$ cat src/rtl/blake_round_ctrl_if.sv
// blake_round_ctrl_if: bundles the block-input handshake, hash-output handshake,
// round-counter link and status signals of blake_round_ctrl.
//   master : environment side (block source, hash sink, blake_counter)
//   slave  : controller side (blake_round_ctrl)
// Parameter CNT_W sets the width of blk_cnt.
interface blake_round_ctrl_if #(
    parameter int unsigned CNT_W = 16
);
    localparam int unsigned IDX_W = 7;

    logic             blk_valid;
    logic             blk_last;
    logic             blk_ready;
    logic             hash_valid;
    logic             hash_ready;
    logic             round_ing;
    logic [IDX_W-1:0] counter_idx;
    logic             count_done;
    logic             load_state;
    logic             ff_en;
    logic [CNT_W-1:0] blk_cnt;
    logic             busy;
    logic             err;

    modport master (
        output blk_valid, blk_last, hash_ready, counter_idx, count_done,
        input  blk_ready, hash_valid, round_ing, load_state, ff_en, blk_cnt, busy, err
    );

    modport slave (
        input  blk_valid, blk_last, hash_ready, counter_idx, count_done,
        output blk_ready, hash_valid, round_ing, load_state, ff_en, blk_cnt, busy, err
    );
endinterface

$ cat src/rtl/blake_round_ctrl.sv
// blake_round_ctrl: sequences one BLAKE-512 compression per accepted block:
// load pulse, one full blake_counter pass with round_ing high, feed-forward
// pulse, then (for the last block of a message) holds the hash until taken.
// Ports:
//   clk   : rising-edge clock
//   rstb  : asynchronous active-low reset
//   bus   : blake_round_ctrl_if.slave (block/hash handshakes, counter link,
//           load_state, ff_en, blk_cnt, busy, err)
// Parameters: LAST_IDX (final counter index), CNT_W (block counter width).
// Optional feature: define BLAKE_CTRL_CHECK_EN to build the sticky sequence
// checker driving err; otherwise err is tied 0.
module blake_round_ctrl #(
    parameter int unsigned LAST_IDX = 127,
    parameter int unsigned CNT_W    = 16
) (
    input  logic                clk,
    input  logic                rstb,
    blake_round_ctrl_if.slave   bus
);
    localparam int unsigned IDX_W = 7;

    typedef enum logic [2:0] {
        S_IDLE,
        S_LOAD,
        S_ROUND,
        S_FINAL,
        S_OUT
    } state_t;

    state_t           state_q, state_d;
    logic             last_q, last_d;
    logic [CNT_W-1:0] cnt_q, cnt_d;

    logic blk_ready_q, blk_ready_d;
    logic round_ing_q, round_ing_d;
    logic load_q, load_d;
    logic ff_q, ff_d;
    logic hash_valid_q, hash_valid_d;
    logic busy_q, busy_d;

    // Next state plus outputs decoded from the next state, so every output is a flop
    always_comb begin
        state_d = state_q;
        last_d  = last_q;
        cnt_d   = cnt_q;
        case (state_q)
            S_IDLE: begin
                if (bus.blk_valid && blk_ready_q) begin
                    last_d  = bus.blk_last;
                    cnt_d   = (cnt_q == '1) ? cnt_q : cnt_q + CNT_W'(1);
                    state_d = S_LOAD;
                end
            end
            S_LOAD:  state_d = S_ROUND;
            S_ROUND: begin
                if (bus.count_done && round_ing_q) begin
                    state_d = S_FINAL;
                end
            end
            S_FINAL: state_d = last_q ? S_OUT : S_IDLE;
            S_OUT: begin
                if (hash_valid_q && bus.hash_ready) begin
                    state_d = S_IDLE;
                    cnt_d   = '0;
                    last_d  = 1'b0;
                end
            end
            default: state_d = S_IDLE;
        endcase

        blk_ready_d  = (state_d == S_IDLE);
        busy_d       = (state_d != S_IDLE);
        load_d       = (state_d == S_LOAD);
        round_ing_d  = (state_d == S_ROUND);
        ff_d         = (state_d == S_FINAL);
        hash_valid_d = (state_d == S_OUT);
    end

    // State and registered outputs
    always_ff @(posedge clk or negedge rstb) begin
        if (!rstb) begin
            state_q      <= S_IDLE;
            last_q       <= 1'b0;
            cnt_q        <= '0;
            blk_ready_q  <= 1'b1;
            busy_q       <= 1'b0;
            load_q       <= 1'b0;
            round_ing_q  <= 1'b0;
            ff_q         <= 1'b0;
            hash_valid_q <= 1'b0;
        end else begin
            state_q      <= state_d;
            last_q       <= last_d;
            cnt_q        <= cnt_d;
            blk_ready_q  <= blk_ready_d;
            busy_q       <= busy_d;
            load_q       <= load_d;
            round_ing_q  <= round_ing_d;
            ff_q         <= ff_d;
            hash_valid_q <= hash_valid_d;
        end
    end

    assign bus.blk_ready  = blk_ready_q;
    assign bus.busy       = busy_q;
    assign bus.load_state = load_q;
    assign bus.round_ing  = round_ing_q;
    assign bus.ff_en      = ff_q;
    assign bus.hash_valid = hash_valid_q;
    assign bus.blk_cnt    = cnt_q;

`ifdef BLAKE_CTRL_CHECK_EN
    logic [IDX_W-1:0] exp_idx_q;
    logic             err_q;
    logic             idx_mis;
    logic             done_mis;

    assign idx_mis  = (bus.counter_idx != exp_idx_q);
    assign done_mis = (bus.count_done != (exp_idx_q == IDX_W'(LAST_IDX)));

    // Shadow index restarts at each load; any disagreement during a round is sticky
    always_ff @(posedge clk or negedge rstb) begin
        if (!rstb) begin
            exp_idx_q <= '0;
            err_q     <= 1'b0;
        end else begin
            if (load_q) begin
                exp_idx_q <= '0;
            end else if (round_ing_q) begin
                exp_idx_q <= exp_idx_q + IDX_W'(1);
            end
            if (round_ing_q && (idx_mis || done_mis)) begin
                err_q <= 1'b1;
            end
        end
    end

    assign bus.err = err_q;
`else
    logic unused_idx;
    assign unused_idx = (bus.counter_idx == IDX_W'(LAST_IDX));
    assign bus.err    = 1'b0;
`endif
endmodule

$ cat src/flat_wrapper.sv
// flat-port wrapper written by rule: the top's interface ports become plain ports
module blake_round_ctrl_flat 
#(
    parameter int unsigned LAST_IDX = 127,
    parameter int unsigned CNT_W    = 16
)
  (clk, rstb, bus_blk_valid, bus_blk_last, bus_hash_ready, bus_counter_idx, bus_count_done, bus_blk_ready, bus_hash_valid, bus_round_ing, bus_load_state, bus_ff_en, bus_blk_cnt, bus_busy, bus_err);
  blake_round_ctrl_if #(.CNT_W(CNT_W)) bus_i ();
  input  logic clk;
  input  logic rstb;
  input wire logic [$bits(bus_i.blk_valid)-1:0] bus_blk_valid;
  input wire logic [$bits(bus_i.blk_last)-1:0] bus_blk_last;
  input wire logic [$bits(bus_i.hash_ready)-1:0] bus_hash_ready;
  input wire logic [$bits(bus_i.counter_idx)-1:0] bus_counter_idx;
  input wire logic [$bits(bus_i.count_done)-1:0] bus_count_done;
  output wire logic [$bits(bus_i.blk_ready)-1:0] bus_blk_ready;
  output wire logic [$bits(bus_i.hash_valid)-1:0] bus_hash_valid;
  output wire logic [$bits(bus_i.round_ing)-1:0] bus_round_ing;
  output wire logic [$bits(bus_i.load_state)-1:0] bus_load_state;
  output wire logic [$bits(bus_i.ff_en)-1:0] bus_ff_en;
  output wire logic [$bits(bus_i.blk_cnt)-1:0] bus_blk_cnt;
  output wire logic [$bits(bus_i.busy)-1:0] bus_busy;
  output wire logic [$bits(bus_i.err)-1:0] bus_err;
  assign bus_i.blk_valid = bus_blk_valid;
  assign bus_i.blk_last = bus_blk_last;
  assign bus_i.hash_ready = bus_hash_ready;
  assign bus_i.counter_idx = bus_counter_idx;
  assign bus_i.count_done = bus_count_done;
  assign bus_blk_ready = bus_i.blk_ready;
  assign bus_hash_valid = bus_i.hash_valid;
  assign bus_round_ing = bus_i.round_ing;
  assign bus_load_state = bus_i.load_state;
  assign bus_ff_en = bus_i.ff_en;
  assign bus_blk_cnt = bus_i.blk_cnt;
  assign bus_busy = bus_i.busy;
  assign bus_err = bus_i.err;
  blake_round_ctrl #(.LAST_IDX(LAST_IDX), .CNT_W(CNT_W)) u_core (.clk(clk), .rstb(rstb), .bus(bus_i));
endmodule
$ cat config.mk
export PLATFORM = asap7
export DESIGN_NAME = blake_round_ctrl_flat
export DESIGN_NICKNAME = d
export VERILOG_FILES = /design/src/rtl/blake_round_ctrl_if.sv /design/src/rtl/blake_round_ctrl.sv /design/src/flat_wrapper.sv
export SDC_FILE = /design/constraint.sdc
export NUM_CORES = 1
export LEC_CHECK = 0
export BUFFER_PORTS_ARGS = -buffer_cell BUFx2_ASAP7_75t_R
export CORE_UTILIZATION = 30
export CORNER = BC
export CTS_BUF_LIST = BUFx16f_ASAP7_75t_R
export CTS_CLUSTER_DIAMETER = 10
export DETAILED_ROUTE_END_ITERATION = 8
export PLACE_DENSITY = 0.51
export SYNTH_ARGS = -nofsm -noshare
export SYNTH_HDL_FRONTEND = slang
export SYNTH_SLANG_ARGS = --single-unit
$ cat constraint.sdc
# times in ps, capacitances in fF
create_clock -name clk -period 270 [get_ports clk]
set_clock_uncertainty 15 [all_clocks]
set_input_delay 81 -clock clk [delete_from_list [all_inputs] [get_ports clk]]
set_output_delay 81 -clock clk [all_outputs]
set_load 1 [all_outputs]
# Word level (Yosys, flattened, before mapping)

Index checks and enable logic that the tools add are counted.

Reductions and logical operators: 9
Add/sub/neg operators: 1
Equality and inequality tests: 12
Muxes and demuxes: 12

Operators with widths:

| kind                  | number |
|---|---|
| $mux 16               | 3 |
| $pmux 16 s2           | 1 |
| $add 16x1->16 const B | 1 |
| $eq 16x16->1 const B  | 1 |
| $pmux 3 s5            | 1 |
| $eq 3x2->1 const B    | 4 |
| $mux 3                | 4 |
| $eq 3x1->1 const B    | 2 |
| $eq 3x3->1 const B    | 2 |
| $logic_not 3->1       | 2 |
| $ne 2x1->1 const B    | 2 |
| $reduce_and 4->1      | 1 |
| $logic_and 1x1->1     | 3 |
| $reduce_and 3->1      | 1 |
| $reduce_bool 3->1     | 1 |
| $mux 1                | 2 |
| $ne 2x2->1 const B    | 1 |
| $pmux 1 s2            | 1 |
| $reduce_bool 2->1     | 1 |

Output and inout bits: 23
Register bits: 26
Input bits: 13

# Depth between registers and ports, before layout

Gate-level depths: netlist of the first run.

Depth after elaboration: 4
Gate-level depth with buffers: 7
Gate-level depth less buffers: 6

# Worst setup path before layout of the first run

No wires, ideal clock.

Path type: reg2reg
From: reg u_core.cnt_q[0] (netlist: u_core.bus.blk_cnt[0])
To: reg u_core.cnt_q[10] (netlist: u_core.bus.blk_cnt[10])
Path slack: 46.3 ps
Setup time: 15.1 ps
Required time: 239.9 ps
Buffers on the path: 2
Arrival: 193.6 ps
Cell stages (with the launch flop): 8
Cells stage by stage: DFFASRHQNx1 -> OR5x1 -> BUFx6f -> OR3x1 -> BUFx6f -> OR3x1 -> OA21x2 -> AOI21x1

Word-level cells in the longest chain between the ends: 4
Elaborated cells between the ends (all ways): 7
Classes of those cells: add/sub (1); eq/ne (2); mux (3); reduce/logical (1)

RTL lines:

| element                  | line                   | RTL |
|---|---|---|
| start: declaration       | blake_round_ctrl.sv:32 | `logic [CNT_W-1:0] cnt_q, cnt_d;` |
| start signal: assignment | blake_round_ctrl.sv:94 | `cnt_q <= cnt_d;` |
| $add 16x1->16            | blake_round_ctrl.sv:50 | `cnt_d = (cnt_q == '1) ? cnt_q : cnt_q + CNT_W'(1);` |
| $mux 16                  | blake_round_ctrl.sv:50 |  |
| $mux 16                  | blake_round_ctrl.sv:48 | `if (bus.blk_valid && blk_ready_q) begin` |
| $pmux 16 s2              | blake_round_ctrl.sv:46 | `case (state_q)` |

Several ways; a longest one is shown, not always the timed one. The select of a mux whose other input is x is not followed.
A chain may end at the register's enable or synchronous reset.

# Worst setup path in the final report of the first run

From: reg u_core.cnt_q[8] (netlist: u_core.bus.blk_cnt[8])
To: reg u_core.cnt_q[9] (netlist: u_core.bus.blk_cnt[9])

The elaborated chain is that of the path after synthesis.

==> impl_metrics.sql, run 1 <==
INSERT INTO impl_metrics (metric_group, metric, value, unit) VALUES
('setup_path', 'worst-endpoint-required', '269', 'ps'),
('floorplanning', 'placement_rows', '30', ''),
('place', 'placedCellCount', '256', ''),
('place', 'dpl.hpwl', '323', 'µm'),
('floorplanning', 'core-area', '67.4', 'µm²'),
('clock_tree', 'insertion_delay', '30', 'ps'),
('place', 'number_of_port_buffers', '27', ''),
('setup_path', 'critPathArrivalTime', '229', 'ps'),
('power', 'power.density', '24800', 'nW/µm²'),
('clock_tree', 'cts_repair_resize_count', '0', ''),
('detailed_routing', 'vias_per_cell', '6.13', ''),
('setup_path', 'critical_path.reg2reg.endpoint', 'u_core.bus.blk_cnt[9]$_DFFE_PN0P_', ''),
('hold_path', 'holdCritPathClass', 'reg2reg', ''),
('clock_tree', 'cts_buffers', '3', ''),
('clock_tree', 'tritoncts_clock_tree', 'built', ''),
('yosys', 'yosysUniqueCellTypes', '32', ''),
('clock_tree', 'cts_buffer_depth', '2', ''),
('cells_and_area', 'antenna_cells', '0', ''),
('power', 'clock_power_share', '23.8', '%'),
('cells_and_area', 'final_cell_count_no_fill', '260', ''),
('power', 'part_of_the_power_in_combinational_logic', '38.7', '%'),
('clock_tree', 'number_of_buffers_inserted_by_post_cts_setup_repair', '0', ''),
('clock_tree', 'cts_max_level', '1', ''),
('cells_and_area', 'layout.cell_area.non_filler', '26.3', 'µm²'),
('yosys', 'ys.flop_type', 'DFFASRHQNx1_ASAP7_75t_R', ''),
('cells_and_area', 'multi_input_area', '9.59', 'µm²'),
('setup_path', 'r2r_start', 'u_core.bus.blk_cnt[8]$_DFFE_PN0P_', ''),
('timing', 'max_freq', '4340', 'MHz'),
('grt', 'largest_net_degree_at_the_start_of_global_routing', '26', ''),
('yosys', 'yosys_register_bits', '25', ''),
('place', 'gp_congestion', '0.499', ''),
('grt', 'grt-ovfl-total', '0', ''),
('setup_path', 'critical_path_start_end_classification', 'reg2reg', ''),
('yosys', 'synth.area.top_cells', 'DFFASRHQNx1_ASAP7_75t_R 45%, INVx1_ASAP7_75t_R 5.6%, OAI21x1_ASAP7_75t_R 5.6%', ''),
('detailed_routing', 'detail_route.first_pass.iterations', '3', ''),
('outcome', 'outcome', 'completed', ''),
('yosys', 'syn-mean-instance-area', '0.141', 'µm²'),
('hold_path', 'hold_path.startpoint', 'u_core.bus.blk_cnt[15]$_DFFE_PN0P_', ''),
('hold_path', 'worstHoldEndpoint', 'u_core.bus.blk_cnt[15]$_DFFE_PN0P_', ''),
('timing', 'rsz0062_at_grt', 'no', ''),
('detailed_routing', 'routed-via-count', '1593', ''),
('yosys', 'list_of_most_frequent_post_synthesis_cells', '27 x INVx1_ASAP7_75t_R, 25 x DFFASRHQNx1_ASAP7_75t_R, 10 x OAI21x1_ASAP7_75t_R', ''),
('timing', 'post-route-min-period', '230', 'ps'),
('power', 'total_switching_power', '0.000236', 'W'),
('cells_and_area', 'layout-area-overhead-vs-synth', '25.4', '%'),
('setup_path', 'critical_path.startpoint_type', 'register', ''),
('floorplanning', 'die_width', '10.4', 'µm'),
('yosys', 'postSynth.asyncResetShare', '100', '%'),
('detailed_routing', 'detail-route-antenna-nets', '0', ''),
('power', 'switching_share', '36.2', '%'),
('floorplanning', 'die_h', '10.4', 'µm'),
('place', 'dp_slack', '41.1', 'ps'),
('detailed_routing', 'drt-m2-wl', '182', 'µm'),
('clock_tree', 'clockRootBuffer', 'BUFx16f_ASAP7_75t_R', ''),
('power', 'internal_power', '0.000416', 'W'),
('detailed_routing', 'wl_m4', '24', 'µm'),
('cells_and_area', 'share_of_post_route_cells_with_drive_strength_above_1', '29.5', '%'),
('timing', 'report.final.hold_viol_count', '0', ''),
('timing', 'count_of_final_setup_violators', '0', ''),
('setup_path', 'regToRegSetupSlack', '40', 'ps'),
('grt', 'first_global_vias', '1484', ''),
('timing', 'timing_max_transition_violations_final', '0', ''),
('hold_path', 'min_path_cells', '1', ''),
('floorplanning', 'io-pin-count', '36', ''),
('yosys', 'synth_seq_area_share', '45.2', '%'),
('power', 'power.ir.vdd_worst', '4.96', 'mV'),
('cells_and_area', 'layout.nets', '214', ''),
('setup_path', 'critical_path_fanouts_max', '10', ''),
('grt', 'grt_first_pass_wirelength', '709', 'µm'),
('power', 'leakage', '11.9', 'nW'),
('yosys', 'synth_most_common_cell', 'INVx1_ASAP7_75t_R', '');
cell usage in the layout, fill, tap and decap left out, types with 3 or more instances in the layout:
cell                     instances
OAI21x1_ASAP7_75t_R             10
NOR2x1_ASAP7_75t_R               6
AO21x1_ASAP7_75t_R               3
TIEHIx1_ASAP7_75t_R             25
AO32x1_ASAP7_75t_R               4
OA211x2_ASAP7_75t_R              3
AOI21x1_ASAP7_75t_R              4
BUFx16f_ASAP7_75t_R              3
AND3x1_ASAP7_75t_R               6
INVx1_ASAP7_75t_R               28
DFFASRHQNx1_ASAP7_75t_R         25
OR4x2_ASAP7_75t_R                5
OR3x1_ASAP7_75t_R                8
OA21x2_ASAP7_75t_R               5
OR4x1_ASAP7_75t_R                5
BUFx2_ASAP7_75t_R               27
AND2x2_ASAP7_75t_R               8
NAND2x1_ASAP7_75t_R              3
per-layer routing:
| metal | vias up | global-route usage, % | share of wire (%) |
|---|---|---|---|
| M1 | 598 | - | - |
| M2 | 908 | 11.2 | 42 |
| M3 | 66 | 10.3 | 49 |
| M4 | 21 | 1.71 | 5.5 |
| M5 | 0 | 1.47 | 3.5 |
| M6 | 0 | 0 | 0 |
| M7 | - | 0 | 0 |
final cells by class:
cell class | count | share of cell area [%]
clock inverter | 1 | 0.166
multi-input combinational | 89 | 36.5
inverter | 27 | 4.49
tie | 26 | 4.33
tap | 60 | 6.66
timing repair buffer | 29 | 8.15
sequential | 25 | 36.1
clock buffer | 3 | 3.66
worst max path at each step:
stage	start	to	cells after the start
after floorplan	u_core.bus.blk_cnt[0]$_DFFE_PN0P_	u_core.bus.blk_cnt[10]$_DFFE_PN0P_	7
after global placement	u_core.bus.blk_cnt[8]$_DFFE_PN0P_	u_core.bus.blk_cnt[7]$_DFFE_PN0P_	5
after detailed placement	u_core.bus.blk_cnt[8]$_DFFE_PN0P_	u_core.bus.blk_cnt[6]$_DFFE_PN0P_	5
after CTS	u_core.bus.blk_cnt[8]$_DFFE_PN0P_	u_core.bus.blk_cnt[9]$_DFFE_PN0P_	5
after global routing	u_core.bus.blk_cnt[8]$_DFFE_PN0P_	u_core.bus.blk_cnt[9]$_DFFE_PN0P_	5
final	u_core.bus.blk_cnt[8]$_DFFE_PN0P_	u_core.bus.blk_cnt[9]$_DFFE_PN0P_	5
state kept, by name, summed over array words and instances (netlist names):
signal,flops
u_core.bus.blk_cnt,16
u_core.bus.blk_ready,1
u_core.bus.busy,1
u_core.bus.ff_en,1
u_core.bus.hash_valid,1
u_core.bus.load_state,1
u_core.bus.round_ing,1
u_core.last_q,1
u_core.state_q,2
cell families after synthesis:
group                  after synthesis  synth area share (%)
XOR/XNOR                             1                 0.765
other                                2                 0.417
AND/OR/NAND/NOR                     52                  24.3
AO/OA/AOI/OAI                       36                  20.7
flip-flops                          25                  45.2
buffers and inverters               33                  8.62
power by group through the flow:
stage | Clock [W] | Combinational [W] | Sequential, W
6_report | 0.000155 | 0.000252 | 0.000245
5_1_grt | 0.000160 | 0.000267 | 0.000249
4_1_cts | 0.000158 | 0.000256 | 0.000245
3_5_place_dp | 0 | 0.000255 | 0.000248
3_3_place_gp | 0 | 0.000254 | 0.000248
2_1_floorplan | 0 | 0.000187 | 0.000244
metrics by stage:
stage	total power [W]	hold WS, ps	util [%]
2_1_floorplan	0.000430	22.3	-
3_3_place_gp	0.000502	23.6	37.5
3_5_place_dp	0.000503	23.5	37.5
4_1_cts	0.000659	23.7	39.0
5_1_grt	0.000676	25.2	39.0
6_report	0.000651	23.8	39.0
critical path, stage by stage, from the launching register on:
cell	delay [ps]
DFFASRHQNx1_ASAP7_75t_R	54
OR4x1_ASAP7_75t_R	25
NOR3x1_ASAP7_75t_R	29
AO21x1_ASAP7_75t_R	46
OR4x2_ASAP7_75t_R	38
OAI21x1_ASAP7_75t_R	6
Note: power is estimated with default switching activity, not from simulation.
==> run 2: changes to the inputs <==
--- a/config.mk
+++ b/config.mk
@@ -5,13 +5,14 @@
 export SDC_FILE = /design/constraint.sdc
 export NUM_CORES = 1
 export LEC_CHECK = 0
+export ABC_AREA = 1
 export BUFFER_PORTS_ARGS = -buffer_cell BUFx2_ASAP7_75t_R
 export CORE_UTILIZATION = 30
 export CORNER = BC
 export CTS_BUF_LIST = BUFx16f_ASAP7_75t_R
 export CTS_CLUSTER_DIAMETER = 10
 export DETAILED_ROUTE_END_ITERATION = 8
-export PLACE_DENSITY = 0.51
+export PLACE_DENSITY = 0.5
 export SYNTH_ARGS = -nofsm -noshare
 export SYNTH_HDL_FRONTEND = slang
 export SYNTH_SLANG_ARGS = --single-unit
==> run 2 against run 1 <==
  * First-iteration DRC count fell by 27%
  * Sequential share of layout area is 6.0 points lower
  * Core utilization is 1.9 points lower
  * Critical path depth down 3
  * Critical endpoint is now bus_hash_valid
  * Largest power group unchanged
==> impl_metrics.sql, run 2 <==
INSERT INTO impl_metrics (metric_group, metric, value, unit) VALUES
('yosys', 'yosys_register_bits', '25', ''),
('timing', 'layout_worst_path_cycle_share', '83.0', '%'),
('setup_path', 'endpoint_kind', 'output port', ''),
('timing', 'timing.slew.headroom', '73.4', '%'),
('cells_and_area', 'commonest_non_fill_non_tap_cell_in_the_layout', 'INVx1_ASAP7_75t_R', ''),
('yosys', 'postSynth.asyncResetShare', '100', '%'),
('power', 'power.density', '18900', 'nW/µm²'),
('power', 'part_of_the_power_in_combinational_logic', '39.7', '%'),
('setup_path', 'critical_path_start_end_classification', 'reg2out', ''),
('hold_path', 'hold_path.startpoint', 'u_core.bus.blk_cnt[4]$_DFFE_PN0P_', ''),
('timing', 'timing_worst_slew_pin_value', '85.2', 'ps'),
('timing', 'max_freq', '4460', 'MHz'),
('grt', 'first_global_vias', '1515', ''),
('yosys', 'yosysUniqueCellTypes', '26', ''),
('outcome', 'outcome', 'completed', ''),
('detailed_routing', 'drc_errors', '0', ''),
('clock_tree', 'cts_buffer_depth', '2', ''),
('detailed_routing', 'detail_route.first_pass.iterations', '2', ''),
('yosys', 'post_synth_inst_count', '194', ''),
('cells_and_area', 'commonest_cells_after_routing_fill_and_taps_aside', '32 x INVx1_ASAP7_75t_R, 28 x NOR2x1_ASAP7_75t_R, 27 x BUFx2_ASAP7_75t_R', ''),
('setup_path', 'critPathArrivalTime', '128', 'ps'),
('hold_path', 'holdCritPathClass', 'reg2reg', ''),
('yosys', 'list_of_most_frequent_post_synthesis_cells', '32 x INVx1_ASAP7_75t_R, 28 x NOR2x1_ASAP7_75t_R, 25 x DFFASRHQNx1_ASAP7_75t_R, 25 x NAND2x1_ASAP7_75t_R, 19 x OAI21x1_ASAP7_75t_R', ''),
('power', 'power.ir.vdd_worst', '4.62', 'mV'),
('clock_tree', 'tritoncts_clock_tree', 'built', ''),
('floorplanning', 'placement_rows', '34', ''),
('clock_tree', 'number_of_buffers_inserted_by_post_cts_setup_repair', '0', ''),
('detailed_routing', 'vias_per_cell', '5.04', ''),
('cells_and_area', 'final_cell_count_no_fill', '314', ''),
('timing', 'timing_max_transition_violations_final', '0', ''),
('detailed_routing', 'drt_iter0_markers', '11', ''),
('hold_path', 'min_path_cells', '1', ''),
('cells_and_area', 'share_of_post_route_cells_with_drive_strength_above_1', '30.5', '%'),
('place', 'number_of_port_buffers', '27', ''),
('cells_and_area', 'layout.nets', '260', ''),
('yosys', 'synth.cell_area', '25.9', 'µm²'),
('yosys', 'synth_most_common_cell', 'INVx1_ASAP7_75t_R', ''),
('detailed_routing', 'detail-route-antenna-nets', '0', ''),
('clock_tree', 'cts_buffers', '3', ''),
('setup_path', 'critical_path_fanouts_max', '7', ''),
('setup_path', 'worst-endpoint-required', '174', 'ps'),
('yosys', 'ys.flop_type', 'DFFASRHQNx1_ASAP7_75t_R', ''),
('detailed_routing', 'drt_wl_total', '425', 'µm'),
('floorplanning', 'core-area', '84.8', 'µm²'),
('clock_tree', 'insertion_delay', '30', 'ps'),
('clock_tree', 'tritoncts_num_sinks', '25', ''),
('yosys', 'ys.warnings.count', '1', ''),
('yosys', 'synth.area.top_cells', 'DFFASRHQNx1_ASAP7_75t_R 37%, NOR2x1_ASAP7_75t_R 9.5%, OAI21x1_ASAP7_75t_R 8.6%', ''),
('clock_tree', 'worst_setup_hold_path_clk_slew', '10', 'ps'),
('yosys', 'syn-mean-instance-area', '0.134', 'µm²'),
('cells_and_area', 'antenna_cells', '0', ''),
('setup_path', 'critical_path.reg2reg.endpoint', 'u_core.bus.blk_cnt[11]$_DFFE_PN0P_', ''),
('grt', 'grt-ovfl-total', '0', ''),
('yosys', 'post-synth-top-area-cell', 'DFFASRHQNx1_ASAP7_75t_R', ''),
('grt', 'grt_usage', '4.47', '%'),
('detailed_routing', 'routed_wire_length_per_instance', '1.35', 'µm'),
('clock_tree', 'cts_max_level', '1', ''),
('power', 'clock_power_share', '27.4', '%'),
('place', 'placedCellCount', '310', ''),
('floorplanning', 'io-pin-count', '36', ''),
('setup_path', 'r2r_start', 'u_core.bus.hash_valid$_DFF_PN0_', ''),
('cells_and_area', 'largest_register_ffs', '16', ''),
('yosys', 'yosysTopAreaCellShare', '36.6', '%'),
('floorplanning', 'die_h', '11.3', 'µm'),
('clock_tree', 'clockRootBuffer', 'BUFx16f_ASAP7_75t_R', ''),
('power', 'total_switching_power', '0.000243', 'W'),
('clock_tree', 'cts_repair_resize_count', '0', ''),
('timing', 'count_of_final_setup_violators', '0', ''),
('timing', 'report.final.hold_viol_count', '0', ''),
('place', 'dpl.hpwl', '337', 'µm'),
('setup_path', 'critical_path.startpoint_type', 'register', ''),
('timing', 'post-route-min-period', '224', 'ps'),
('setup_path', 'count_of_cells_along_the_worst_register_to_register_path', '8', ''),
('timing', 'rsz0062_at_grt', 'no', ''),
('grt', 'largest_net_degree_at_the_start_of_global_routing', '26', ''),
('timing', 'final.setup.tns', '0', 'ps'),
('grt', 'grt_first_pass_wirelength', '706', 'µm'),
('cells_and_area', 'layout-area-overhead-vs-synth', '21.6', '%'),
('floorplanning', 'dieArea', '128', 'µm²'),
('power', 'leakage', '16.7', 'nW'),
('clock_tree', 'holdBufCountCts', '0', ''),
('power', 'share_seq_of_total_power', '32.9', '%'),
('hold_path', 'worstHoldEndpoint', 'u_core.bus.blk_cnt[4]$_DFFE_PN0P_', ''),
('flow_run', 'maxCapViolCount', '0', ''),
('setup_path', 'regToRegSetupSlack', '46', 'ps'),
('yosys', 'synth_seq_area_share', '36.6', '%'),
('floorplanning', 'die_width', '11.3', 'µm'),
('floorplanning', 'starting_density_of_the_core', '30.6', '%'),
('place', 'gp_congestion', '0.516', ''),
('power', 'switching_share', '40.8', '%'),
('power', 'internal_power', '0.000352', 'W'),
('detailed_routing', 'routed-via-count', '1581', '');
-- run 2: changes by cell type after synthesis, moves of 6 or more --
| cell | change |
|---|---|
| INVx2_ASAP7_75t_R | +6 |
| NAND2x1_ASAP7_75t_R | +22 |
| NAND2x2_ASAP7_75t_R | +15 |
| NOR2x1_ASAP7_75t_R | +22 |
| NOR2x2_ASAP7_75t_R | +6 |
| OAI21x1_ASAP7_75t_R | +9 |
| OR3x1_ASAP7_75t_R | -8 |
| XOR2x2_ASAP7_75t_R | +6 |
-- run 2: critical path: stages, from the launching register on --
cell and delay [ps]:
DFFASRHQNx1_ASAP7_75t_R 68, INVx2_ASAP7_75t_R 15, BUFx2_ASAP7_75t_R 16
-- run 2: cell type report --
type | instances | area, µm²
clock buffers | 3 | 0.962
clock inverters | 1 | 0.102
fillers | 450 | 53.3
inverters | 39 | 1.82
multi-input cells | 124 | 13.9
flip-flops and latches | 25 | 9.48
well taps | 68 | 1.98
tie cells | 26 | 1.14
repair buffers | 28 | 2.11
-- run 2: power groups by stage --
stage | Clock, W | Sequential, W | Combinational, W
after floorplan | 0 | 0.000192 | 0.000207
after detailed placement | 0 | 0.000198 | 0.000240
after CTS | 0.000166 | 0.000196 | 0.000241
after global placement | 0 | 0.000198 | 0.000239
final | 0.000163 | 0.000196 | 0.000236
after global routing | 0.000170 | 0.000198 | 0.000252
-- run 2: cells by family (layout without fill, tap and decap cells) --
kind of cell           count (synthesis)  after routing  share of synthesized area (%)
AO/OA/AOI/OAI                         28             28                           12.2
XOR/XNOR                               8              8                           4.95
buffers and inverters                 43             71                           9.45
flip-flops                            25             25                           36.6
other                                  2             26                          0.338
AND/OR/NAND/NOR                       88             88                           36.5
-- run 2: worst max-delay path by stage --
stage	from	endpoint	slack, ps	depth (start not counted)
finish	u_core.bus.hash_valid$_DFF_PN0_	bus_hash_valid	46	2
global route	u_core.bus.hash_valid$_DFF_PN0_	u_core.bus.blk_cnt[5]$_DFFE_PN0P_	36	8
CTS	u_core.bus.hash_valid$_DFF_PN0_	u_core.bus.blk_cnt[6]$_DFFE_PN0P_	44	8
detailed placement	bus_blk_valid	u_core.bus.blk_cnt[2]$_DFFE_PN0P_	39	9
global placement	bus_hash_ready	u_core.bus.blk_cnt[7]$_DFFE_PN0P_	39	7
floorplan	bus_hash_ready	u_core.bus.blk_cnt[10]$_DFFE_PN0P_	65	6
-- run 2: layer usage --
layer / GRT usage [%] / wire, µm
M2: 10.6 / 188
M3: 8.40 / 196
M4: 1.00 / 22
M5: 1.84 / 17
M6: 0 / 0
M7: 0 / 0
-- run 2: metrics by stage --
stage	utilization (%)	setup WS [ps]	total power [W]	area [µm²]	hold WS, ps
6_report	37.2	45.8	0.000594	31.5	30.9
5_1_grt	37.2	36.3	0.000619	31.5	34.0
4_1_cts	37.2	43.6	0.000602	31.5	31.8
3_5_place_dp	35.9	39.2	0.000439	30.4	31.5
3_3_place_gp	35.9	39.1	0.000437	30.4	31.2
2_1_floorplan	-	65.5	0.000399	27.0	28.1
==> run 3: changes to the inputs <==
--- a/config.mk
+++ b/config.mk
@@ -12,7 +12,7 @@
 export CTS_BUF_LIST = BUFx16f_ASAP7_75t_R
 export CTS_CLUSTER_DIAMETER = 10
 export DETAILED_ROUTE_END_ITERATION = 8
-export PLACE_DENSITY = 0.5
+export PLACE_DENSITY = 0.52
 export SYNTH_ARGS = -nofsm -noshare
 export SYNTH_HDL_FRONTEND = slang
 export SYNTH_SLANG_ARGS = --single-unit
==> constraint.sdc (replaced) <==
# times in ps, capacitances in fF
create_clock -name clk -period 200 [get_ports clk]
set_clock_uncertainty 15 [all_clocks]
set_input_delay 60 -clock clk [delete_from_list [all_inputs] [get_ports clk]]
set_output_delay 60 -clock clk [all_outputs]
set_load 1 [all_outputs]
==> run 3 against run 2 <==
  * Count of clock-buffer cells in the layout unchanged
  * Die area unchanged
  * Sequential share of layout area decreased by 3.2 points
  * Worst setup slack got worse by 42 ps
  * Non-clock buffer count increased by 37
  * Global-route usage increased by 0.28 points
  * Cell count increased by 12%
  * Via count increased by 6.2%
  * Design area increased by 12%
  * Worst hold slack got worse by 7.1 ps
  * Combinational power increased by 88%
  * Sequential power increased by 21%
==> impl_metrics.sql, run 3 (synthesis results as in run 2) <==
INSERT INTO impl_metrics (metric_group, metric, value, unit) VALUES
('power', 'power.density', '25500', 'nW/µm²'),
('clock_tree', 'cts_buffer_depth', '2', ''),
('detailed_routing', 'drt_wl_total', '460', 'µm'),
('setup_path', 'endpoint_kind', 'output port', ''),
('grt', 'grt_usage', '4.75', '%'),
('timing', 'timing.slew.headroom', '79.7', '%'),
('power', 'report.power.total', '0.000899', 'W'),
('detailed_routing', 'detail_route.first_pass.iterations', '3', ''),
('setup_path', 'path_cells', 'BUFx3 -> INVx3 -> BUFx3', ''),
('power', 'clock_power_share', '24.3', '%'),
('grt', 'first_global_vias', '1686', ''),
('floorplanning', 'die_h', '11.3', 'µm'),
('detailed_routing', 'routed-via-count', '1679', ''),
('outcome', 'outcome', 'completed', ''),
('grt', 'grt-ovfl-total', '0', ''),
('floorplanning', 'starting_density_of_the_core', '30.6', '%'),
('power', 'leakage', '22.2', 'nW'),
('clock_tree', 'tritoncts_num_sinks', '25', ''),
('cells_and_area', 'layout.nets', '297', ''),
('setup_path', 'path_buf_inv', '3', ''),
('clock_tree', 'insertion_delay', '30', 'ps'),
('floorplanning', 'core-area', '84.8', 'µm²'),
('place', 'number_of_port_buffers', '27', ''),
('timing', 'max_freq', '5090', 'MHz'),
('timing', 'post-route-min-period', '197', 'ps'),
('detailed_routing', 'route.m3.wl', '224', 'µm'),
('cells_and_area', 'share_of_post_route_cells_with_drive_strength_above_1', '42.0', '%'),
('timing', 'final.setup.tns', '0', 'ps'),
('timing', 'timing_max_transition_violations_final', '0', ''),
('power', 'switching_share', '38.8', '%'),
('detailed_routing', 'drt_iter0_markers', '20', ''),
('cells_and_area', 'fillers', '484', ''),
('clock_tree', 'cts_max_level', '1', ''),
('floorplanning', 'placement_rows', '34', ''),
('power', 'internal_power', '0.000550', 'W'),
('setup_path', 'crit_top_cell', 'BUFx3_ASAP7_75t_R', ''),
('cells_and_area', 'commonest_non_fill_non_tap_cell_in_the_layout', 'BUFx3_ASAP7_75t_R', ''),
('detailed_routing', 'detail-route-antenna-nets', '0', ''),
('detailed_routing', 'routed_wire_length_per_instance', '1.31', 'µm'),
('place', 'dpl.hpwl', '378', 'µm'),
('clock_tree', 'worst_setup_hold_path_clk_slew', '11', 'ps'),
('grt', 'grt_first_pass_wirelength', '750', 'µm'),
('floorplanning', 'die_width', '11.3', 'µm'),
('detailed_routing', 'vias_per_cell', '4.78', ''),
('cells_and_area', 'antenna_cells', '0', ''),
('setup_path', 'critPathArrivalTime', '122', 'ps'),
('clock_tree', 'clockRootBuffer', 'BUFx16f_ASAP7_75t_R', ''),
('timing', 'layout_worst_path_cycle_share', '98.3', '%'),
('clock_tree', 'holdBufCountCts', '0', ''),
('detailed_routing', 'drc_errors', '0', ''),
('floorplanning', 'io-pin-count', '36', ''),
('hold_path', 'holdCritPathClass', 'in2async', ''),
('power', 'total_switching_power', '0.000349', 'W'),
('grt', 'largest_net_degree_at_the_start_of_global_routing', '20', ''),
('setup_path', 'timing.critical_path.slowest_stage_cell', 'DFFASRHQNx1_ASAP7_75t_R', ''),
('flow_run', 'maxCapViolCount', '0', ''),
('power', 'share_seq_of_total_power', '26.3', '%'),
('power', 'part_of_the_power_in_combinational_logic', '49.3', '%'),
('place', 'gp_congestion', '0.525', ''),
('power', 'power.ir.vdd_worst', '7.17', 'mV'),
('setup_path', 'worst-endpoint-required', '125', 'ps'),
('detailed_routing', 'wl_m4', '16', 'µm'),
('setup_path', 'critical-path-max-stage-delay', '51', 'ps'),
('clock_tree', 'tritoncts_clock_tree', 'built', ''),
('cells_and_area', 'commonest_cells_after_routing_fill_and_taps_aside', '32 x BUFx3_ASAP7_75t_R, 28 x NOR2x1_ASAP7_75t_R, 26 x BUFx2_ASAP7_75t_R', ''),
('setup_path', 'critical_path_start_end_classification', 'reg2out', ''),
('setup_path', 'critical-path-top-delay-family', 'flip-flops', ''),
('setup_path', 'critical_path.startpoint_type', 'register', ''),
('setup_path', 'critical_path_fanouts_max', '3', ''),
('cells_and_area', 'largest_register_ffs', '16', ''),
('timing', 'count_of_final_setup_violators', '0', ''),
('clock_tree', 'cts_buffers', '3', ''),
('cells_and_area', 'layout-area-overhead-vs-synth', '36.0', '%'),
('timing', 'rsz0062_at_grt', 'yes', ''),
('timing', 'timing_worst_slew_pin_value', '64.9', 'ps'),
('timing', 'report.final.hold_viol_count', '0', ''),
('floorplanning', 'dieArea', '128', 'µm²'),
('detailed_routing', 'drt-m2-wl', '194', 'µm');
[run 3: cell count changes in the layout (fill, tap and decap cells not counted)]
| cell | before | now |
|---|---|---|
| BUFx2_ASAP7_75t_R | 27 | 26 |
| BUFx3_ASAP7_75t_R | 0 | 32 |
| BUFx6f_ASAP7_75t_R | 1 | 7 |
| INVx1_ASAP7_75t_R | 32 | 25 |
| INVx2_ASAP7_75t_R | 6 | 11 |
| INVx3_ASAP7_75t_R | 1 | 3 |
[run 3: worst paths after layout]
kind | start | depth (start not counted) | slack, ps | end
max | u_core.bus.blk_cnt[8]$_DFFE_PN0P_ | 3 | 3 | bus_blk_cnt[8]
min | rstb | 1 | 24 | u_core.bus.blk_cnt[1]$_DFFE_PN0P_
max reg2reg | u_core.state_q[1]$_DFF_PN0_ | 8 | 7 | u_core.bus.blk_cnt[6]$_DFFE_PN0P_
min reg2reg | u_core.last_q$_DFFE_PN0P_ | 2 | 33 | u_core.last_q$_DFFE_PN0P_
max in group asynchronous | rstb | 2 | 99 | u_core.bus.blk_cnt[15]$_DFFE_PN0P_
min in group clk | bus_blk_last | 2 | 29 | u_core.last_q$_DFFE_PN0P_
[run 3: metrics by stage]
step | utilization [%] | hold WS (ps) | worst slack (ps) | instance area [µm²] | cells
2_1_floorplan | - | 19.2 | 0.682 | 27.0 | 218
5_1_grt | 41.6 | 24.8 | -0.462 | 35.2 | 351
3_3_place_gp | 38.5 | 33.0 | 0.276 | 32.6 | 333
3_5_place_dp | 38.5 | 32.8 | 0.0286 | 32.6 | 333
6_report | 41.6 | 23.8 | 3.47 | 35.2 | 351
4_1_cts | 40.5 | 24.4 | 0.266 | 34.4 | 343
[run 3: worst reg2reg max path: cells and delay by family, from the launching register on]
kind	cells	stage delay, ps
AND/OR/NAND/NOR	4	57
buffers and inverters	2	30
AO/OA/AOI/OAI	2	18
flip-flops	1	58
[run 3: power by group through the flow]
stage                     Sequential [W]  Combinational (W)  Clock [W]
after floorplan                 0.000259           0.000280          0
after global placement          0.000249           0.000403          0
after detailed placement        0.000249           0.000404          0
after CTS                       0.000245           0.000424   0.000223
after global routing            0.000239           0.000466   0.000228
final                           0.000237           0.000444   0.000219
[run 3: cell type report]
cell class | count | area [µm²] | area share (%)
inverters | 39 | 1.95 | 5.55
well taps | 68 | 1.98 | 5.63
flip-flops and latches | 25 | 9.48 | 26.9
clock buffers | 3 | 0.962 | 2.73
clock inverters | 1 | 0.102 | 0.290
repair buffers | 65 | 5.72 | 16.2
multi-input cells | 124 | 13.9 | 39.4
tie cells | 26 | 1.14 | 3.23
[run 3: timing repair]
action | CTS | global route
pin swaps | 1 | 5
cloned | 0 | 1
endpoints found under the setup margin | 7 | 24
setup buffers | 6 | 9
gates resized for setup | 5 | 8
[run 3: metal layers]
metal	GRT usage [%]	vias up	part of all wire [%]
M1	-	726	-
M2	10.2	891	42
M3	9.81	40	49
M4	1.00	22	3.5
M5	2.04	0	5.2
M6	0	0	0
M7	0	-	0
